File: config.mk
export PLATFORM = ihp-sg13g2
export DESIGN_NAME = mmul_seq_ctrl_flat
export DESIGN_NICKNAME = d
export VERILOG_FILES = /design/src/rtl/mmul_seq_ctrl_if.sv /design/src/rtl/mmul_seq_ctrl.sv /design/src/flat_wrapper.sv
export SDC_FILE = /design/constraint.sdc
export NUM_CORES = 1
export LEC_CHECK = 0
export BUFFER_PORTS_ARGS = -buffer_cell sg13g2_buf_4
export CORE_MARGIN = 25
export CORE_UTILIZATION = 51
export CTS_BUF_LIST = sg13g2_buf_4 sg13g2_buf_8
export DETAILED_ROUTE_END_ITERATION = 16
export PLACE_DENSITY = 0.89
export SLEW_MARGIN = 10
export SYNTH_ARGS = -nofsm -noshare
export SYNTH_HDL_FRONTEND = slang
export SYNTH_SLANG_ARGS = --single-unit
File: constraint.sdc
create_clock -name clk -period 1.2 [get_ports clk]
set_input_delay 0.06 -clock clk [delete_from_list [all_inputs] [get_ports clk]]
set_output_delay 0.06 -clock clk [all_outputs]
set_load 0.03 [all_outputs]
File: src/rtl/mmul_seq_ctrl_if.sv
// Command and array-control bundle between the front-end, the sequencer and the PE-grid feed/drain logic.
// master drives commands and observes strobes; slave is the sequencer.
interface mmul_seq_ctrl_if #(
  parameter int ADDR_WIDTH = 64
);
  logic                  cmd_valid;
  logic                  cmd_ready;
  logic                  cmd_op;
  logic [ADDR_WIDTH-1:0] cmd_a_addr;
  logic [ADDR_WIDTH-1:0] cmd_b_addr;
  logic [ADDR_WIDTH-1:0] cmd_c_addr;
  logic                  feed_valid;
  logic                  feed_last;
  logic [ADDR_WIDTH-1:0] feed_a_addr;
  logic [ADDR_WIDTH-1:0] feed_b_addr;
  logic                  acc_clear;
  logic                  drain_en;
  logic [ADDR_WIDTH-1:0] drain_addr;
  logic                  busy;
  logic                  done;

  modport master (
    output cmd_valid, cmd_op, cmd_a_addr, cmd_b_addr, cmd_c_addr,
    input  cmd_ready, feed_valid, feed_last, feed_a_addr, feed_b_addr,
    input  acc_clear, drain_en, drain_addr, busy, done
  );

  modport slave (
    input  cmd_valid, cmd_op, cmd_a_addr, cmd_b_addr, cmd_c_addr,
    output cmd_ready, feed_valid, feed_last, feed_a_addr, feed_b_addr,
    output acc_clear, drain_en, drain_addr, busy, done
  );
endinterface

File: src/rtl/mmul_seq_ctrl.sv
// Systolic-array sequencer: one command at a time through FEED, SETTLE, optional DRAIN and DONE.
// Strobes appear 1 cycle after the handshake; cmd_ready is held low for the whole command.
module mmul_seq_ctrl #(
  parameter int SYS_ARRAY_SIZE = 2,
  parameter int ADDR_WIDTH     = 64
) (
  input logic            clk,
  input logic            rst_n,
  mmul_seq_ctrl_if.slave bus
);
  localparam int T_C = SYS_ARRAY_SIZE;
  localparam int T_D = 2 * SYS_ARRAY_SIZE;
  localparam int CW  = $clog2(T_D) + 1;
  localparam logic [ADDR_WIDTH-1:0] STEP = ADDR_WIDTH'(SYS_ARRAY_SIZE);

  typedef enum logic [2:0] {
    S_IDLE,
    S_FEED,
    S_SETTLE,
    S_DRAIN,
    S_DONE
  } state_t;

  state_t                state, state_n;
  logic [CW-1:0]         cnt, cnt_n;
  logic                  op_q;
  logic [ADDR_WIDTH-1:0] c_base;
  logic                  pending_acc, pending_acc_n;
  logic                  hs;

  logic                  feed_valid_q, feed_valid_n;
  logic                  feed_last_q, feed_last_n;
  logic                  acc_clear_q, acc_clear_n;
  logic                  drain_en_q, drain_en_n;
  logic                  done_q, done_n;
  logic [ADDR_WIDTH-1:0] feed_a_q, feed_a_n;
  logic [ADDR_WIDTH-1:0] feed_b_q, feed_b_n;
  logic [ADDR_WIDTH-1:0] drain_addr_q, drain_addr_n;

  assign hs = bus.cmd_valid && (state == S_IDLE);

  always_ff @(posedge clk or negedge rst_n) begin
    if (!rst_n) begin
      state <= S_IDLE;
      cnt   <= '0;
    end else begin
      state <= state_n;
      cnt   <= cnt_n;
    end
  end

  // Next-state logic also computes next-cycle outputs so every strobe leaves a flop.
  always_comb begin
    state_n       = state;
    cnt_n         = cnt + CW'(1);
    pending_acc_n = pending_acc;
    case (state)
      S_IDLE: begin
        cnt_n = '0;
        if (hs) state_n = S_FEED;
      end
      S_FEED:   if (cnt == CW'(T_C - 1)) state_n = S_SETTLE;
      S_SETTLE: if (cnt == CW'(T_D - 1)) state_n = op_q ? S_DONE : S_DRAIN;
      S_DRAIN:  if (cnt == CW'(T_C - 1)) state_n = S_DONE;
      S_DONE: begin
        state_n       = S_IDLE;
        pending_acc_n = op_q;
      end
      default:  state_n = S_IDLE;
    endcase
    if (state_n != state) cnt_n = '0;

    feed_valid_n = (state_n == S_FEED);
    feed_last_n  = (state_n == S_FEED) && (cnt_n == CW'(T_C - 1));
    acc_clear_n  = (state_n == S_FEED) && (cnt_n == '0) && !pending_acc;
    drain_en_n   = (state_n == S_DRAIN);
    done_n       = (state_n == S_DONE);

    feed_a_n = '0;
    feed_b_n = '0;
    if (hs) begin
      feed_a_n = bus.cmd_a_addr;
      feed_b_n = bus.cmd_b_addr;
    end else if (state == S_FEED && state_n == S_FEED) begin
      feed_a_n = feed_a_q + STEP;
      feed_b_n = feed_b_q + STEP;
    end

    drain_addr_n = '0;
    if (state == S_SETTLE && state_n == S_DRAIN) drain_addr_n = c_base;
    else if (state == S_DRAIN && state_n == S_DRAIN) drain_addr_n = drain_addr_q + STEP;
  end

  always_ff @(posedge clk or negedge rst_n) begin
    if (!rst_n) begin
      op_q         <= 1'b0;
      c_base       <= '0;
      pending_acc  <= 1'b0;
      feed_valid_q <= 1'b0;
      feed_last_q  <= 1'b0;
      acc_clear_q  <= 1'b0;
      drain_en_q   <= 1'b0;
      done_q       <= 1'b0;
      feed_a_q     <= '0;
      feed_b_q     <= '0;
      drain_addr_q <= '0;
    end else begin
      if (hs) begin
        op_q   <= bus.cmd_op;
        c_base <= bus.cmd_c_addr;
      end
      pending_acc  <= pending_acc_n;
      feed_valid_q <= feed_valid_n;
      feed_last_q  <= feed_last_n;
      acc_clear_q  <= acc_clear_n;
      drain_en_q   <= drain_en_n;
      done_q       <= done_n;
      feed_a_q     <= feed_a_n;
      feed_b_q     <= feed_b_n;
      drain_addr_q <= drain_addr_n;
    end
  end

  assign bus.cmd_ready   = (state == S_IDLE);
  assign bus.busy        = (state != S_IDLE);
  assign bus.feed_valid  = feed_valid_q;
  assign bus.feed_last   = feed_last_q;
  assign bus.feed_a_addr = feed_a_q;
  assign bus.feed_b_addr = feed_b_q;
  assign bus.acc_clear   = acc_clear_q;
  assign bus.drain_en    = drain_en_q;
  assign bus.drain_addr  = drain_addr_q;
  assign bus.done        = done_q;
endmodule

File: src/flat_wrapper.sv
// flat-port wrapper written by rule: the top's interface ports become plain ports
module mmul_seq_ctrl_flat 
#(
  parameter int SYS_ARRAY_SIZE = 2,
  parameter int ADDR_WIDTH     = 64
)
  (clk, rst_n, bus_cmd_valid, bus_cmd_op, bus_cmd_a_addr, bus_cmd_b_addr, bus_cmd_c_addr, bus_cmd_ready, bus_feed_valid, bus_feed_last, bus_feed_a_addr, bus_feed_b_addr, bus_acc_clear, bus_drain_en, bus_drain_addr, bus_busy, bus_done);
  mmul_seq_ctrl_if #(.ADDR_WIDTH(ADDR_WIDTH)) bus_i ();
  input logic clk;
  input logic rst_n;
  input wire logic [$bits(bus_i.cmd_valid)-1:0] bus_cmd_valid;
  input wire logic [$bits(bus_i.cmd_op)-1:0] bus_cmd_op;
  input wire logic [$bits(bus_i.cmd_a_addr)-1:0] bus_cmd_a_addr;
  input wire logic [$bits(bus_i.cmd_b_addr)-1:0] bus_cmd_b_addr;
  input wire logic [$bits(bus_i.cmd_c_addr)-1:0] bus_cmd_c_addr;
  output wire logic [$bits(bus_i.cmd_ready)-1:0] bus_cmd_ready;
  output wire logic [$bits(bus_i.feed_valid)-1:0] bus_feed_valid;
  output wire logic [$bits(bus_i.feed_last)-1:0] bus_feed_last;
  output wire logic [$bits(bus_i.feed_a_addr)-1:0] bus_feed_a_addr;
  output wire logic [$bits(bus_i.feed_b_addr)-1:0] bus_feed_b_addr;
  output wire logic [$bits(bus_i.acc_clear)-1:0] bus_acc_clear;
  output wire logic [$bits(bus_i.drain_en)-1:0] bus_drain_en;
  output wire logic [$bits(bus_i.drain_addr)-1:0] bus_drain_addr;
  output wire logic [$bits(bus_i.busy)-1:0] bus_busy;
  output wire logic [$bits(bus_i.done)-1:0] bus_done;
  assign bus_i.cmd_valid = bus_cmd_valid;
  assign bus_i.cmd_op = bus_cmd_op;
  assign bus_i.cmd_a_addr = bus_cmd_a_addr;
  assign bus_i.cmd_b_addr = bus_cmd_b_addr;
  assign bus_i.cmd_c_addr = bus_cmd_c_addr;
  assign bus_cmd_ready = bus_i.cmd_ready;
  assign bus_feed_valid = bus_i.feed_valid;
  assign bus_feed_last = bus_i.feed_last;
  assign bus_feed_a_addr = bus_i.feed_a_addr;
  assign bus_feed_b_addr = bus_i.feed_b_addr;
  assign bus_acc_clear = bus_i.acc_clear;
  assign bus_drain_en = bus_i.drain_en;
  assign bus_drain_addr = bus_i.drain_addr;
  assign bus_busy = bus_i.busy;
  assign bus_done = bus_i.done;
  mmul_seq_ctrl #(.SYS_ARRAY_SIZE(SYS_ARRAY_SIZE), .ADDR_WIDTH(ADDR_WIDTH)) u_core (.clk(clk), .rst_n(rst_n), .bus(bus_i));
endmodule
**After elaboration in Yosys (flattened, before gate mapping)**

Index checks and enable logic that the tools add are counted.

- Word-level logic and storage cells: 53
- Bits of input ports: 196
- Output and inout bits: 199
- Register bits after elaboration: 269

- Multiplexer cells: 14
- Reduce and logical (&&, ||, !) cells: 11
- Equality and inequality tests: 11
- Add/subtract/negate cells: 4

Operators with widths:

| operator | count |
|---|---|
| 64-bit two-way mux | 6 |
| 64-bit by 2-bit adder with 64-bit output, second input constant | 3 |
| 3-bit two-way mux | 7 |
| 3-bit by 1-bit == test with 1-bit output, second input constant | 4 |
| 3-bit by 2-bit == test with 1-bit output, second input constant | 4 |
| 3-bit one-hot mux with 4 select lines | 1 |
| 1-bit logical AND | 7 |
| 3-bit == test, second input constant | 2 |
| 3-bit logical NOT | 2 |
| 3-bit by 1-bit adder with 3-bit output, second input constant | 1 |
| 3-bit != test | 1 |
| 3-bit nonzero test | 1 |
| 1-bit logical NOT | 1 |

**Logic depth before layout (Yosys ltp)**

- Word-level depth: 9
- Depth in mapped cells: 10
- Depth with buffers taken out: 6

**Worst setup path after synthesis**

Ideal clock, no wire load.

- Kind: reg2reg
- From: reg u_core.bus.done (netlist name)
- To: reg u_core.op_q
- Arrival: 1.429 ns
- Path slack: -0.351 ns
- Stages on the path, launching flop included: 8
- Period minus slack after synthesis: 1.551 ns
- Data required time: 1.078 ns
- Path buffers: 4
- Library setup time: 0.122 ns
- Cells stage by stage: dfrbpq_1 -> buf_2 -> nor3_1 -> and2_1 -> buf_2 -> buf_2 -> buf_2 -> mux2_1

RTL lines:

| element | line | text |
|---|---|---|
| end signal: assignment | mmul_seq_ctrl.sv:109 | `op_q <= bus.cmd_op;` |
| end: declaration | mmul_seq_ctrl.sv:26 | `logic op_q;` |

**Final worst setup path**

- From: reg u_core.feed_a_q[37], in the netlist u_core.bus.feed_a_addr[37]
- To: reg u_core.feed_a_q[59], in the netlist u_core.bus.feed_a_addr[59]

- Cells in the longest elaborated chain, start to end: 3

Ends and longest elaborated chain:

| element | line | text |
|---|---|---|
| start: declaration | mmul_seq_ctrl.sv:36 | `logic [ADDR_WIDTH-1:0] feed_a_q, feed_a_n;` |
| start signal: assignment | mmul_seq_ctrl.sv:118 | `feed_a_q <= feed_a_n;` |
| 64-bit by 2-bit adder with 64-bit output | mmul_seq_ctrl.sv:85 | `feed_a_n = feed_a_q + STEP;` |
| 64-bit two-way mux | mmul_seq_ctrl.sv:84 | `end else if (state == S_FEED && state_n == S_FEED) begin` |
| 64-bit two-way mux | mmul_seq_ctrl.sv:81 | `if (hs) begin` |
| named net u_core.feed_a_n[59] | mmul_seq_ctrl.sv:36 |  |

The timed path passes the listed nets, and every way through them passes these cells.
A chain may end at the register's enable or synchronous reset.

==> impl_metrics.env <==
export IMPL_area_delta_synth_final_pct=61.6
export IMPL_cp_arrival_ns=1.82
export IMPL_routed_via_density=7.62
export IMPL_drive_gt1_share_pct=31.0
export IMPL_avgSynthCellArea_um2=16.4
export IMPL_drt_iter0_markers=2893
export IMPL_overflow=0
export IMPL_fin_crit_sh_pct=142
export IMPL_synth_comb_area_leader="simple AND/OR/NAND/NOR gates"
export IMPL_ys_flop_type="dfrbpq_1"
export IMPL_syn_cell_area_um2=27400
export IMPL_crit_fanout=5
export IMPL_setup_violations_final=216
export IMPL_cts_root_buf="buf_8"
export IMPL_cpPeakStageDelay_ns=0.30
export IMPL_worst_pin_slew_ns=0.365
export IMPL_start_util_pct=52.3
export IMPL_synth_distinct_cells=33
export IMPL_yosys_area_share_simple_pct=27.2
export IMPL_wl_per_cell_um=45.5
export IMPL_synthMuxAreaShare_pct=4.37
export IMPL_taps=0
export IMPL_syn_inst=1668
export IMPL_clk_path_buf_depth=3
export IMPL_synth_xor_area_share_pct=6.03
export IMPL_nNetsFinal=2958
export IMPL_final_setup_skew_ns=0.0300
export IMPL_gp_congestion=0.612
export IMPL_insertedDiodeCount=0
export IMPL_synth_warnings=1
export IMPL_violations="negative setup slack"
export IMPL_nFillCells=1303
export IMPL_ys_seq_area_share_pct=47.9
export IMPL_fanout_violations=0
export IMPL_cts_tree="done"
export IMPL_grt_pass1_vias=18600
export IMPL_grt_max_degree=9
export IMPL_syn_nets=1864
export IMPL_ys_seq_elements=268
export IMPL_cp_slowest_cell="nand4_1"
export IMPL_clkSlewWorstSetupHoldPaths_ns=0.04
export IMPL_cp_end_kind="flip-flop"
export IMPL_finalCriticalPeriod_ns=1.70
export IMPL_max_freq_mhz=587
export IMPL_synth_most_common_cell="dfrbpq_1"
export IMPL_clock_latency_ns=0.31
export IMPL_die_h_um=282
export IMPL_grt_pass1_wl_mm=157
export IMPL_critPathRequiredTime_ns=1.32
export IMPL_dp_slack_ns=-0.300
export IMPL_cts_buffers=43
export IMPL_start_kind="flip-flop"
export IMPL_path_cells="nand4_1, nor4_2, nand4_1, buf_8, buf_8, o21ai_1, nand3_1"
export IMPL_synthTopCellsByArea="dfrbpq_1 (48%), nand2_1 (6.1%), o21ai_1 (5.4%), nand3_1 (4.7%), mux2_1 (4.4%)"
export IMPL_ios=395
export IMPL_finish_utilization_pct=84.5
export IMPL_synth_top_area_share_pct=47.9
export IMPL_drc=0
export IMPL_maxCapViolations=0
export IMPL_dieArea_um2=79500
export IMPL_totalWireLength_mm=126
export IMPL_slew_limit_headroom_pct=85.4
export IMPL_power_density_nw_per_um2=831
export IMPL_coreArea_um2=52500
export IMPL_vias=21100
export IMPL_synth_compound_area_share_pct=7.10
export IMPL_die_w_um=282
export IMPL_antenna_found_initial=0
export IMPL_leakage_nw=1100
export IMPL_yosys_area_top_type="dfrbpq_1"
export IMPL_cp_num_buf_inv=2
export IMPL_port_buffers=394
export IMPL_ys_top_cells_by_count="dfrbpq_1 (268), nand2_1 (230), o21ai_1 (164)"
export IMPL_drt_first_pass_iters=5
export IMPL_status="complete, but fails checks"
export IMPL_rows=60
export IMPL_hold_path_class="input port to flip-flop"
export IMPL_grt_use_total_pct=17.3
export IMPL_critPathKind="flip-flop to flip-flop"
export IMPL_max_vdd_ir_drop_mv=24.3
export IMPL_clock_sinks=268
export IMPL_finalHoldViolations=0
export IMPL_ant_nets=0
export IMPL_report_final_slew_viol_count=0
export IMPL_fin_ws_ns=-0.504
export IMPL_cts_htree_levels=3
export IMPL_critPathTopFamily="simple AND/OR/NAND/NOR gates"
export IMPL_rsz0062_at_grt="true"
export IMPL_dp_hpwl_mm=65.7
metrics by stage:
| stage | cell area [um^2] | hold WS (ns) | power [mW] | TNS, ns | std cells |
|---|---|---|---|---|---|
| finish | 44300 | 0.0290 | 36.8 | -48.48 | 2768 |
| global route | 44300 | 0.0195 | 37.6 | -59.82 | 2768 |
| CTS | 42200 | 0.0000465 | 33.4 | -17.89 | 2683 |
| detailed placement | 36700 | 0.225 | 27.3 | -16.55 | 2389 |
| global placement | 36700 | 0.227 | 26.9 | -8.01 | 2389 |
| floorplan | 28200 | 0.156 | 22.1 | -9.64 | 1668 |
routing by layer:
metal / part of all wire [%] / wire length (um) / track usage, % / up-vias
Metal1: - / - / - / 8292
Metal2: 42 / 52700 / 43.6 / 9999
Metal3: 37 / 47100 / 23.4 / 2684
Metal4: 20 / 25500 / 4.78 / 117
Metal5: 0.42 / 532 / 0 / -
worst paths after layout:
check                                                startpoint                              endpoint  slack [ns]  cells after the start
setup / recovery           u_core.bus.feed_a_addr[37]$_DFF_PN0_  u_core.bus.feed_a_addr[59]$_DFF_PN0_       -0.50                      7
min in group asynchronous                                 rst_n   u_core.bus.feed_a_addr[1]$_DFF_PN0_        0.08                      2
max in group asynchronous                                 rst_n         u_core.c_base[14]$_DFFE_PN0P_        0.54                      4
hold / removal                               bus_cmd_a_addr[62]  u_core.bus.feed_a_addr[62]$_DFF_PN0_        0.03                      3
hold reg to reg                  u_core.pending_acc$_DFFE_PN0P_        u_core.bus.acc_clear$_DFF_PN0_        0.26                      1
setup reg to reg           u_core.bus.feed_a_addr[37]$_DFF_PN0_  u_core.bus.feed_a_addr[59]$_DFF_PN0_       -0.50                      7
repair_timing:
action | CTS | global route
hold endpoints to repair | 188 | 1
pin swaps | 108 | 148
hold buffers | 188 | 1
resized for setup | 117 | 173
setup buffers | 60 | 104
endpoints found under the setup margin | 168 | 199
worst reg2reg max path, delay by kind of cell, from the launching register on:
| kind | cells | stage delay (ns) |
|---|---|---|
| compound gates | 1 | 0.14 |
| simple gates | 4 | 0.94 |
| flops | 1 | 0.22 |
| buf+inv | 2 | 0.24 |
registers in the layout, indices dropped and copies added (netlist names):
name / count
u_core.bus.done: 1
u_core.bus.feed_b_addr: 64
u_core.cnt: 3
u_core.bus.drain_en: 1
u_core.bus.acc_clear: 1
u_core.bus.feed_valid: 1
u_core.c_base: 64
u_core.bus.feed_a_addr: 64
u_core.bus.drain_addr: 64
u_core.state: 2
u_core.pending_acc: 1
u_core.bus.feed_last: 1
u_core.op_q: 1
cells by family after synthesis:
family / Yosys count
AND/OR/NAND/NOR: 775
XOR/XNOR: 114
buffers and inverters: 238
multiplexers: 66
flip-flops: 268
AO/OA/AOI/OAI: 207
power by group:
part           switching, mW  internal, mW
Sequential              1.37          15.6
Combinational           7.72          6.38
Clock                   2.66          3.08
Total                   11.7          25.1
layout make-up:
class	instances	area (um^2)	share of cell area, %
multi-input cells	1162	12800	29.0
clock inverters	1	5.44	0.0123
repair buffers	1196	16500	37.3
clock buffers	50	1180	2.66
inverters	91	497	1.12
flip-flops and latches	268	13300	29.9
placed cells by master, fill, tap and decap left out, drive strengths merged:
master | Yosys | final
xnor2 | 71 | 71
nand3b | 3 | 3
nor3 | 69 | 69
or2 | 9 | 9
dfrbpq | 268 | 268
and2 | 22 | 22
nand3 | 143 | 143
or4 | 72 | 72
nor2b | 8 | 8
inv | 91 | 92
nand4 | 72 | 72
and4 | 13 | 13
or3 | 8 | 8
dlygate4sd3 | 0 | 189
xor2 | 43 | 43
o21ai | 164 | 164
nor2 | 36 | 36
a21oi | 10 | 10
buf | 147 | 1057
a22oi | 33 | 33
mux2 | 66 | 66
and3 | 32 | 32
nand2 | 230 | 230
nor4 | 48 | 48
nand2b | 10 | 10
(Power assumes the default switching activity.)
